[src/rtl/seg_pkg.sv]
`default_nettype none
// ============================================================================
//  Module   : seg_pkg
//  Purpose  : Shared constants and types for the multiplexed 7-segment
//             scan driver: blank pattern, hex glyph table, digit limits.
//  Revision : 1.0  initial release
// ============================================================================
package seg_pkg;

   // All segments and the decimal point off (active-low drive)
   localparam logic [7:0] SEG_BLANK = 8'hFF;

   // Glyph field with every segment off; decimal point handled separately
   localparam logic [6:0] GLYPH_OFF = 7'h7F;

   // Supported digit-bank sizes
   localparam int DIGITS_MIN = 1;
   localparam int DIGITS_MAX = 8;

   // Active-low g..a glyphs for nibbles 0..F (entry 15 listed first)
   localparam logic [15:0][6:0] HEX_GLYPH = {
      7'h0E, 7'h06, 7'h21, 7'h46,   // F E d C
      7'h03, 7'h08, 7'h10, 7'h00,   // b A 9 8
      7'h78, 7'h02, 7'h12, 7'h19,   // 7 6 5 4
      7'h30, 7'h24, 7'h79, 7'h40    // 3 2 1 0
   };

   // Phase within a digit slot
   typedef enum logic {
      PH_BLANK = 1'b0,
      PH_ON    = 1'b1
   } slot_phase_e;

endpackage
`default_nettype wire

[src/rtl/seg7_hex_dec.sv]
`default_nettype none
// ============================================================================
//  Module   : seg7_hex_dec
//  Purpose  : Combinational nibble to active-low 7-segment glyph decoder.
//             With hex_en low, nibbles 10..15 decode to an unlit digit.
//  Revision : 1.0  initial release
// ============================================================================
module seg7_hex_dec
   import seg_pkg::*;
(
   input  logic [3:0] nibble,
   input  logic       hex_en,
   output logic [6:0] glyph
);

   // Table lookup, overridden to dark for letters when hex display is off
   always_comb begin
      glyph = HEX_GLYPH[nibble];
      if (!hex_en && (nibble > 4'd9)) begin
         glyph = GLYPH_OFF;
      end
   end

endmodule
`default_nettype wire

[src/rtl/seg_scan_ctrl.sv]
`default_nettype none
// ============================================================================
//  Module   : seg_scan_ctrl
//  Purpose  : Multiplexed common-anode 7-segment scan driver. Walks the digit
//             bank one slot at a time, blanks the start of each slot to stop
//             ghosting, optionally hides leading zeros, and latches the input
//             image once per frame so a frame never mixes old and new data.
//  Revision : 1.0  initial release
// ============================================================================
module seg_scan_ctrl
   import seg_pkg::*;
#(
   parameter int NUM_DIGITS = 4,
   parameter int SCAN_DIV   = 50000,
   parameter int BLANK_CYC  = 500,
   parameter bit HEX_EN     = 1'b1
) (
   input  logic                    clk,
   input  logic                    rst_n,
   input  logic [4*NUM_DIGITS-1:0] data,
   input  logic [NUM_DIGITS-1:0]   dp,
   input  logic                    blank_lz,
   output logic [NUM_DIGITS-1:0]   wei_en,
   output logic [7:0]              duan,
   output logic                    frame_done
);

   localparam int DIV_W = $clog2(SCAN_DIV);
   localparam int IDX_W = (NUM_DIGITS > 1) ? $clog2(NUM_DIGITS) : 1;
   localparam logic [DIV_W-1:0] DIV_LAST = DIV_W'(SCAN_DIV - 1);
   localparam logic [IDX_W-1:0] IDX_LAST = IDX_W'(NUM_DIGITS - 1);

   // Scan counters
   logic [DIV_W-1:0] div_cnt_q, div_cnt_d;
   logic [IDX_W-1:0] idx_q,     idx_d;
   logic             div_last, idx_last;

   // Frame snapshot of the displayed image
   logic [4*NUM_DIGITS-1:0] data_sh_q, data_sh_d;
   logic [NUM_DIGITS-1:0]   dp_sh_q,   dp_sh_d;
   logic                    snap_load;

   // Decode path
   logic                  in_blank;
   slot_phase_e           phase;
   logic [NUM_DIGITS-1:0] lz_mask;
   logic                  zero_run;
   logic [3:0]            cur_nib;
   logic                  cur_dp;
   logic [6:0]            glyph;

   // Registered outputs
   logic [NUM_DIGITS-1:0] wei_en_q, wei_en_d;
   logic [7:0]            duan_q,   duan_d;
   logic                  frame_done_q, frame_done_d;

   assign div_last = (div_cnt_q == DIV_LAST);
   assign idx_last = (idx_q == IDX_LAST);

   // Blanking gap test; with no gap the slot is lit from its first cycle
   if (BLANK_CYC > 0) begin : g_blank_gap
      localparam logic [DIV_W-1:0] BLANK_LIM = DIV_W'(BLANK_CYC);
      assign in_blank = (div_cnt_q < BLANK_LIM);
   end else begin : g_no_gap
      assign in_blank = 1'b0;
   end

   // Slot prescaler and digit index advance
   always_comb begin
      div_cnt_d = div_cnt_q + 1'b1;
      idx_d     = idx_q;
      if (div_last) begin
         div_cnt_d = '0;
         idx_d     = idx_last ? '0 : idx_q + 1'b1;
      end
   end

   // Snapshot capture at the first cycle of every frame; decode sees the
   // value being captured so the opening slot already shows the new frame
   always_comb begin
      snap_load = (div_cnt_q == '0) && (idx_q == '0);
      data_sh_d = snap_load ? data : data_sh_q;
      dp_sh_d   = snap_load ? dp   : dp_sh_q;
   end

   // Leading-zero mask, scanning from the most significant digit down
   always_comb begin
      zero_run = 1'b1;
      lz_mask  = '0;
      for (int i = NUM_DIGITS - 1; i >= 0; i--) begin
         zero_run = zero_run & (data_sh_d[4*i +: 4] == 4'h0);
         if (i != 0) begin
            lz_mask[i] = zero_run & blank_lz;
         end
      end
   end

   assign cur_nib = data_sh_d[{idx_q, 2'b00} +: 4];
   assign cur_dp  = dp_sh_d[idx_q];

   seg7_hex_dec u_dec (
      .nibble (cur_nib),
      .hex_en (HEX_EN),
      .glyph  (glyph)
   );

   // Next output image from the current counter state
   always_comb begin
      phase        = in_blank ? PH_BLANK : PH_ON;
      wei_en_d     = '1;
      duan_d       = SEG_BLANK;
      frame_done_d = div_last && idx_last;
      if (phase == PH_ON) begin
         for (int i = 0; i < NUM_DIGITS; i++) begin
            wei_en_d[i] = (idx_q != IDX_W'(i));
         end
         duan_d = {~cur_dp, lz_mask[idx_q] ? GLYPH_OFF : glyph};
      end
   end

   // State and output registers; enables and segments update together
   always_ff @(posedge clk or negedge rst_n) begin
      if (!rst_n) begin
         div_cnt_q    <= '0;
         idx_q        <= '0;
         data_sh_q    <= '0;
         dp_sh_q      <= '0;
         wei_en_q     <= '1;
         duan_q       <= SEG_BLANK;
         frame_done_q <= 1'b0;
      end else begin
         div_cnt_q    <= div_cnt_d;
         idx_q        <= idx_d;
         data_sh_q    <= data_sh_d;
         dp_sh_q      <= dp_sh_d;
         wei_en_q     <= wei_en_d;
         duan_q       <= duan_d;
         frame_done_q <= frame_done_d;
      end
   end

   assign wei_en     = wei_en_q;
   assign duan       = duan_q;
   assign frame_done = frame_done_q;

endmodule
`default_nettype wire

[config.mk]
export PLATFORM = ihp-sg13g2
export DESIGN_NAME = seg_scan_ctrl
export DESIGN_NICKNAME = d
export VERILOG_FILES = /design/src/rtl/seg_pkg.sv /design/src/rtl/seg7_hex_dec.sv /design/src/rtl/seg_scan_ctrl.sv
export SDC_FILE = /design/constraint.sdc
export NUM_CORES = 1
export LEC_CHECK = 0
export BUFFER_PORTS_ARGS = -buffer_cell sg13g2_buf_2
export CELL_PAD_IN_SITES_DETAIL_PLACEMENT = 0
export CELL_PAD_IN_SITES_GLOBAL_PLACEMENT = 1
export CORE_ASPECT_RATIO = 0.5
export CORE_UTILIZATION = 34
export CTS_BUF_LIST = sg13g2_buf_4 sg13g2_buf_8 sg13g2_buf_16
export DETAILED_ROUTE_END_ITERATION = 12
export HOLD_SLACK_MARGIN = 0.08
export PLACE_DENSITY = 0.71
export RECOVER_POWER = 25
export SLEW_MARGIN = 30
export SYNTH_ARGS = -nofsm -noshare
export SYNTH_HDL_FRONTEND = slang
export SYNTH_SLANG_ARGS = --single-unit
[constraint.sdc]
create_clock -name clk -period 1.91 [get_ports clk]
set_clock_uncertainty 0.2 [all_clocks]
set_input_delay 0.191 -clock clk [delete_from_list [all_inputs] [get_ports clk]]
set_output_delay 0.191 -clock clk [all_outputs]
set_load 0.005 [all_outputs]
==> qor.csv, run 1 <==
stage,metric,value,unit
run_status,status,"complete, no violations",
route,wl_metal4,181,um
route,drtIter0Drc,135,
pwr,powerDensity,378.7,mW/mm^2
route,vias,2120,
placement,dp_hpwl,6367,um
placement,place_congestion,0.4379,
route,drt_pass1_iterations,4,
timing,fin_hold_ws,97.25,ps
cells_and_area,most-common-layout-cells,"dfrbpq_1 (51), buf_1 (50), inv_1 (27), buf_2 (27), nor2_1 (23)",
global_route,grt_pass1_vias,2179,
die,die_w,200.8,um
timing,hold_violations,0,
timing,tns,0,ps
global_route,grt_use_total,5.267,%
pwr,p_leak,492.4,nW
cells_and_area,num-fill-cells,784,
route,wl_metal2,4924,um
clock_tree,root_buffer,buf_8,
route,wl_metal3,3665,um
synth,syn_nets,278,
clock_tree,clk_latency,170,ps
synth,synth-seq-cells,51,
clock_tree,htree_num_levels,3,
synth,ys_seq_area_share,53.46,%
clock_tree,clkTransAtPathRegs,30,ps
synth,ys_types,33,
setup_path,crit_fanout,8,
synth,synth_warnings,1,
die,rows,21,
synth,ys.flop_type,dfrbpq_1,
cells_and_area,final-seq-area,0.002498,sq mm
timing,drv_slew,0,
cells_and_area,final_util,43.98,%
route,ant_nets,0,
cells_and_area,area_growth,23.33,%
timing,fin_ws,97.98,ps
cells_and_area,nets,377,
timing,fin_crit_sh,94.87,%
die,core,0.01311,sq mm
die,die_h,117.9,um
placement,io_buffers,35,
setup_path,path_class,reg2reg,
die,die-area,0.02368,sq mm
cells_and_area,antennaDiodeCount,0,
pwr,power,0.002183,W
cells_and_area,drive_gt1_share,13.17,%
timing,setup_violations,0,
cells_and_area,multi_input_area,0.001958,sq mm
route,vias_per_cell,5.938,
timing,maxSlewHeadroom,89.10,%
clock_tree,numCtsBuffers,9,
placement,dp_slack,49.37,ps
timing,fin_crit,1812,ps
setup_path,worst_setup_path_end_kind,register,
global_route,overflow,0,
run,maxCapViolations,0,
die,n_tap_cell,0,
route,wire_per_inst,24.57,um
synth,syn_area,0.004674,sq mm
timing,max_freq,551.9,MHz
synth,syn_avg_cell_area,18.33,sq um
die,io_pins,36,
pwr,peakVddDrop,3.344,mV
clock_tree,clock_path_buffers,2,
route,drc,0,
global_route,grt_pass1_wl,14100,um
timing,tightest_slew,273.3,ps
setup_path,crit_arrival,1670,ps
min_path,min_path_type,in2reg,
setup_path,start_kind,register,
die,start_util,35.66,%
synth,netlist_instances,255,
clock_tree,cts_tree,built,
global_route,antenna_found_initial,0,
global_route,grt_max_degree,9,
clock_tree,clock_sinks,51,
timing,drv_fanout,0,
route,totalWireLength,8771,um
cells_and_area,final_common_cell,dfrbpq_1,
setup_path,cp.required,1770,ps
==> metrics by stage <==
step | area, sq um | std cells
after floorplan | 4674 | 255
after global placement | 5126 | 313
after detailed placement | 5126 | 313
after CTS | 5692 | 347
after global routing | 5764 | 357
final | 5764 | 357
==> cells in the mapped netlist, types with 2 or more instances <==
master / number / share of area, %
xor2_1: 7 / 2.2
or4_1: 2 / 0.62
buf_4: 2 / 0.62
and3_1: 3 / 0.82
nor4_2: 3 / 1.4
xnor2_1: 11 / 3.4
nor3_1: 8 / 1.6
nor2_1: 24 / 3.7
nor2b_1: 2 / 0.39
buf_2: 2 / 0.39
nand4_1: 5 / 1.2
nor4_1: 8 / 1.9
nand2_1: 15 / 2.3
nand2b_1: 4 / 0.78
dfrbpq_1: 51 / 53
a21o_1: 5 / 1.4
o21ai_1: 10 / 1.9
and2_1: 8 / 1.6
mux2_1: 19 / 7.4
or2_1: 4 / 0.78
inv_1: 22 / 2.6
a221oi_1: 6 / 1.9
buf_1: 5 / 0.78
a21oi_1: 16 / 3.1
nand3_1: 5 / 0.97
==> cells by family after synthesis <==
| group | synth area share [%] |
|---|---|
| AOI/OAI and AO/OA | 8.811 |
| muxes | 8.191 |
| and+or+nand+nor | 19.10 |
| DFF | 53.46 |
| xor gates and xnor gates | 5.590 |
| buffers and inverters | 4.853 |
==> routing by layer <==
| metal | global-route usage, % | vias up | part of all wire, % |
|---|---|---|---|
| Metal4 | 0 | 0 | 2.1 |
| Metal5 | 0 | - | 0 |
| Metal2 | 13.21 | 957 | 56 |
| Metal1 | - | 1123 | - |
| Metal3 | 8.357 | 40 | 42 |
==> power breakdown <==
part           switching, W  total, W  internal (W)
combinational     0.0000515  0.000116     0.0000640
clock              0.000262  0.000616      0.000355
sequential       0.00000841   0.00145       0.00144
==> state kept, by name, indices dropped and copies added (netlist names) <==
register,flops
duan,8
wei_en,4
div_cnt_q,16
data_sh_q,16
frame_done,1
idx_q,2
dp_sh_q,4
==> critical path, cell delays in order (launching register included) <==
cell and delay (ps):
dfrbpq_1 230, nor4_2 180, nand4_1 130, buf_2 130, buf_4 90, nor2_2 90
buf_2 170, mux2_1 200, mux4_1 190, and2_1 80
==> final cells by class <==
type / instances / area share (%)
multi-input cells: 172 / 33.96
clock inverters: 5 / 0.4721
clock buffers: 9 / 3.683
repair buffers: 98 / 16.46
flip-flops and latches: 51 / 43.34
inverters: 22 / 2.077
==> path summary, 6_finish.rpt <==
path | depth (start not counted) | slack (ps) | start | endpoint
max reg2reg | 9 | 100 | div_cnt_q[0] | duan[7]
min reg2reg | 1 | 100 | div_cnt_q[11] | div_cnt_q[11]
min in group asynchronous | 2 | 510 | rst_n | div_cnt_q[14]
max in group asynchronous | 4 | 500 | rst_n | duan[6]
min | 4 | 100 | data[2] | data_sh_q[2]
max | 9 | 100 | div_cnt_q[0] | duan[7]
==> repair_timing <==
item | 4_1_cts | 5_1_grt
hold buffers | 20 | 0
endpoints found under the setup margin | 0 | 8
setup buffers | 0 | 10
resized for setup | 0 | 7
hold endpoints to repair | 24 | 0
Power figures use the tool's default switching activity.
==> inputs of run 2 (changes only) <==
- ABC_AREA: not set -> 1
- PLACE_DENSITY: 0.71 -> 0.72
==> run 2 against run 1 <==
Net effect:
- via count up 7.3%
- clock power increased by 1%
- area after synthesis up 3.3%
==> qor.csv, run 2 <==
stage,metric,value,unit
cells_and_area,most-common-layout-cells,"inv_1 (54), buf_1 (52), nand2_1 (45), dfrbpq_1 (45), nand3_1 (35)",
global_route,grt_pass1_wl,14340,um
die,rows,21,
cells_and_area,final_util,45.28,%
setup_path,slowest_stage,dfrbpq_2,
route,totalWireLength,9008,um
timing,drv_slew,0,
route,wl_metal2,5031,um
synth,syn_nets,342,
run,maxCapViolations,0,
die,die_w,203.5,um
route,drtIter0Drc,164,
global_route,antenna_found_initial,0,
route,wire_per_inst,21.15,um
timing,fin_crit_sh,97.73,%
setup_path,crit_fanout,8,
route,drc,0,
setup_path,worst_setup_path_end_kind,register,
synth,synthTopCellsByCount,"nand2_1 (52), dfrbpq_1 (51), inv_1 (50)",
route,wl_metal3,3745,um
cells_and_area,final_common_cell,inv_1,
cells_and_area,area_growth,25.07,%
timing,setup_violations,0,
synth,yosysTopAreaCellShare,51.75,%
setup_path,path_class,reg2reg,
die,io_pins,36,
setup_path,cp_cell_sequence,nor2_2 -> nand3_1 -> nor2_2 -> buf_1 -> buf_4 -> nand3b_1 -> nand3_1 -> nand2_2 -> nor2_2 -> nand2_2 -> a21oi_2 -> nand2_1 -> nor2b_1,
setup_path,worst_path_largest_cell_delay,200,ps
route,vias_per_cell,5.340,
timing,max_freq,535.7,MHz
cells_and_area,antennaDiodeCount,0,
clock_tree,htree_num_levels,3,
synth,yosys.cell_count.top_type,nand2_1,
min_path,min_path_type,in2reg,
die,n_tap_cell,0,
synth,ys_seq_area_share,51.75,%
clock_tree,clkTransAtPathRegs,30,ps
setup_path,start_kind,register,
die,die_h,119.3,um
clock_tree,clk_latency,180,ps
pwr,power,0.002183,W
setup_path,crit_arrival,1730,ps
timing,fin_crit,1867,ps
pwr,p_leak,487.4,nW
synth,synth-seq-cells,51,
global_route,overflow,0,
die,core,0.01334,sq mm
run_status,status,"complete, no violations",
clock_tree,clock_path_buffers,2,
pwr,powerDensity,361.5,mW/mm^2
timing,drv_fanout,0,
route,wl_metal4,218,um
synth,ys.flop_type,dfrbpq_1,
placement,dp_hpwl,6787,um
die,start_util,36.20,%
clock_tree,cts_tree,built,
global_route,grt_max_degree,9,
clock_tree,root_buffer,buf_8,
cells_and_area,drive_gt1_share,25.35,%
cells_and_area,nets,446,
synth,ys_types,27,
route,drt_pass1_iterations,4,
synth,synth_warnings,1,
timing,maxSlewHeadroom,85.66,%
synth,netlist_instances,319,
synth,syn_avg_cell_area,15.14,sq um
clock_tree,clock_sinks,51,
placement,io_buffers,35,
synth,syn_area,0.004828,sq mm
setup_path,cp.required,1770,ps
route,vias,2275,
timing,rsz0062_at_grt,true,
clock_tree,numCtsBuffers,9,
global_route,grt_use_total,5.211,%
timing,hold_violations,0,
pwr,peakVddDrop,7.598,mV
synth,yosys.area.top_type,dfrbpq_1,
synth,ys_top_cells_by_area,"dfrbpq_1 (52%), nand2_1 (7.8%), nand3_1 (6.6%), inv_1 (5.6%), nand2_2 (4.7%)",
global_route,grt_pass1_vias,2334,
timing,tightest_slew,359.6,ps
die,die-area,0.02427,sq mm
setup_path,crit_top_cell,nor2_2,
route,ant_nets,0,
placement,place_congestion,0.4371,
run 2: power by group:
part	total [W]	switching (W)	internal (W)
logic	0.000110	0.0000565	0.0000538
registers	0.00145	0.00000381	0.00144
clock network	0.000625	0.000270	0.000355
run 2: final cells by class:
cell class	instances	area [sq um]
clock buffer	9	212.3
clock inverter	5	27.22
sequential	51	2509
multi-input combinational	209	2023
inverter	55	317.5
fill	824	7298
timing repair buffer	97	948.9
run 2: path summary, 6_finish.rpt:
path,startpoint,end,slack (ps),cells past startpoint
min,data[2],data_sh_q[2],90,4
max reg2reg,div_cnt_q[10],duan[0],40,13
max,div_cnt_q[10],duan[0],40,13
min reg2reg,div_cnt_q[2],div_cnt_q[2],100,1
min in group asynchronous,rst_n,div_cnt_q[2],460,2
max in group asynchronous,rst_n,frame_done,480,4
run 2: what timing repair did:
action,in CTS,in global routing
endpoints found under the setup margin,0,7
setup buffers,0,26
resized for setup,0,36
hold endpoints to repair,19,0
hold buffers,15,0
run 2: kinds of logic (layout without fill, tap and decap cells):
logic type,count (synthesis),after routing,synth area share [%]
xor+xnor,8,8,2.405
simple gates,180,180,33.22
compound gates,18,18,3.644
flops,51,51,51.75
mux,3,3,1.127
buf+inv,59,166,7.854
run 2: metal layers:
metal | track usage, % | vias up | part of all wire [%]
Metal1 | - | 1243 | -
Metal5 | 0 | - | 0.13
Metal4 | 0.09517 | 2 | 2.4
Metal2 | 13.63 | 996 | 56
Metal3 | 7.894 | 34 | 42
run 2: metrics by stage:
stage	hold slack [ps]	worst slack [ps]	setup TNS (ps)	cells	instance area, sq um
6_report	90.13	43.35	0	426	6038
5_1_grt	84.50	-74.03	-456.2	426	6038
4_1_cts	80.74	1.547	0	400	5721
3_5_place_dp	68.10	8.725	0	371	5236
3_3_place_gp	61.09	33.48	0	371	5236
2_1_floorplan	47.57	304.4	0	319	4828
run 2: worst max-delay path: cells and delay by family (launching register included):
| kind | cells | cell delay [ps] |
|---|---|---|
| AND/OR/NAND/NOR | 10 | 990 |
| buffers and inverters | 2 | 250 |
| flip-flops | 1 | 200 |
| AO/OA/AOI/OAI | 1 | 100 |
==> inputs of run 3 (changes only) <==
- PLACE_DENSITY: 0.72 -> not set
- PLACE_DENSITY_LB_ADDON: not set -> 0.1
- SLEW_MARGIN: 30 -> not set
==> run 3 against run 2 <==
Net effect:
- sequential power about the same
- cell count shrank 2.6%
- sequential cell count unchanged
- largest cell class unchanged
- highest routed layer is now Metal4
- count of clock-buffer cells in the layout unchanged
==> qor.csv, run 3 (same netlist as run 2, synthesis figures left out) <==
stage,metric,value,unit
placement,io_buffers,35,
pwr,p_leak,488.7,nW
timing,hold_violations,0,
pwr,power,0.002171,W
cells_and_area,most-common-layout-cells,"inv_1 (53), nand2_1 (50), dfrbpq_1 (47)",
route,drtIter0Drc,82,
cells_and_area,area_growth,22.47,%
cells_and_area,final_common_cell,inv_1,
timing,tightest_slew,300.1,ps
die,start_util,36.20,%
global_route,overflow,0,
cells_and_area,drive_gt1_share,26.27,%
placement,dp_hpwl,6765,um
setup_path,worst_setup_path_end_kind,register,
global_route,antenna_found_initial,0,
clock_tree,clk_latency,180,ps
setup_path,path_class,reg2reg,
die,n_tap_cell,0,
global_route,use_metal3,8.697,%
setup_path,start_kind,register,
route,ant_nets,0,
route,wire_per_inst,21.20,um
die,die-area,0.02427,sq mm
timing,drv_fanout,0,
cells_and_area,final_util,44.34,%
global_route,top_usage_layer,Metal2,
global_route,grt_max_degree,9,
cells_and_area,antennaDiodeCount,0,
setup_path,cp.required,1770,ps
min_path,min_path_type,reg2reg,
clock_tree,cts_tree,built,
route,vias_per_cell,5.253,
cells_and_area,fin_area,0.005913,sq mm
global_route,grt_pass1_vias,2331,
route,totalWireLength,8799,um
timing,fin_crit_sh,92.46,%
cells_and_area,num-fill-cells,839,
die,die_w,203.5,um
setup_path,crit_fanout,5,
pwr,peakVddDrop,2.665,mV
timing,fin_crit,1766,ps
clock_tree,clkTransAtPathRegs,30,ps
die,die_h,119.3,um
die,rows,21,
run_status,status,"complete, no violations",
timing,rsz0062_at_grt,true,
setup_path,crit_arrival,1620,ps
route,drt_pass1_iterations,4,
clock_tree,root_buffer,buf_8,
clock_tree,clock_path_buffers,2,
die,core,0.01334,sq mm
clock_tree,clock_sinks,51,
run,maxCapViolations,0,
route,vias,2180,
placement,placed_cell_area,0.005265,sq mm
clock_tree,htree_num_levels,3,
pwr,powerDensity,367.2,mW/mm^2
cells_and_area,nets,435,
die,io_pins,36,
timing,drv_slew,0,
timing,maxSlewHeadroom,88.03,%
route,drc,0,
timing,setup_violations,0,
clock_tree,numCtsBuffers,9,
global_route,grt_use_total,5.138,%
global_route,grt_use_metal2,12.30,%
timing,max_freq,566.3,MHz
placement,place_congestion,0.4526,
global_route,grt_use_metal4,0,%
global_route,grt_pass1_wl,14070,um
## run 3: changes by cell type in the layout (fill, tap and decap cells not counted), moves of 3 or more
cell	change
nand2_1	+5
buf_1	-21
nor3_1	+3
nor3_2	-3
nand2_2	-5
buf_2	+12
## run 3: critical path, cell delays in order (launching register included)
cell and delay, ps:
dfrbpq_1 190, nor2_1 100, nand2_1 90, nor2_2 120, nand2_2 120, buf_4 120, nand2_1 40, nand2_2 50
nand2_1 50, nand2_2 70, nor2_2 130, buf_1 110, nor2_2 50, nand2_1 50, nand3_1 80, nor2b_1 60
## run 3: per-stage QoR
stage / TNS [ps] / instances / hold slack [ps] / setup WS (ps)
floorplan: 0 / 319 / 47.57 / 304.4
global placement: 0 / 373 / 58.41 / 79.17
detailed placement: 0 / 373 / 81.61 / 69.60
CTS: 0 / 400 / 88.90 / 63.94
global route: -83.84 / 415 / 94.48 / -19.99
finish: 0 / 415 / 70.29 / 144.1
## run 3: power by group
| part | switching (W) | total, W | internal (W) |
|---|---|---|---|
| combinational | 0.0000537 | 0.000106 | 0.0000524 |
| clock | 0.000263 | 0.000618 | 0.000354 |
| sequential | 0.00000355 | 0.00145 | 0.00144 |
## run 3: area by class of cell
type | count | area, sq um | area share [%]
timing repair buffer | 86 | 872.7 | 14.76
inverter | 55 | 319.3 | 5.400
clock inverter | 5 | 27.22 | 0.4603
clock buffer | 9 | 212.3 | 3.590
multi-input combinational | 209 | 1976 | 33.42
sequential | 51 | 2506 | 42.38
## run 3: path summary, 6_finish.rpt
kind / start / endpoint / slack (ps) / cells after the start
worst max-delay path: div_cnt_q[13] / duan[0] / 140 / 15
worst min-delay path: div_cnt_q[0] / div_cnt_q[0] / 70 / 1
worst max register to register: div_cnt_q[13] / duan[0] / 140 / 15
worst min register to register: div_cnt_q[0] / div_cnt_q[0] / 70 / 1
max in group asynchronous: rst_n / div_cnt_q[1] / 620 / 4
min in group asynchronous: rst_n / data_sh_q[6] / 430 / 2
## run 3: what timing repair did
item	CTS	global route
hold endpoints to repair	13	0
setup buffers	0	16
gates resized for setup	0	21
hold buffers	13	0
endpoints found under the setup margin	0	9
## run 3: layer usage
layer | part of all wire (%) | wire [um]
Metal2 | 53 | 4631
Metal3 | 46 | 4012
Metal5 | 0 | 0
Metal4 | 1.8 | 155
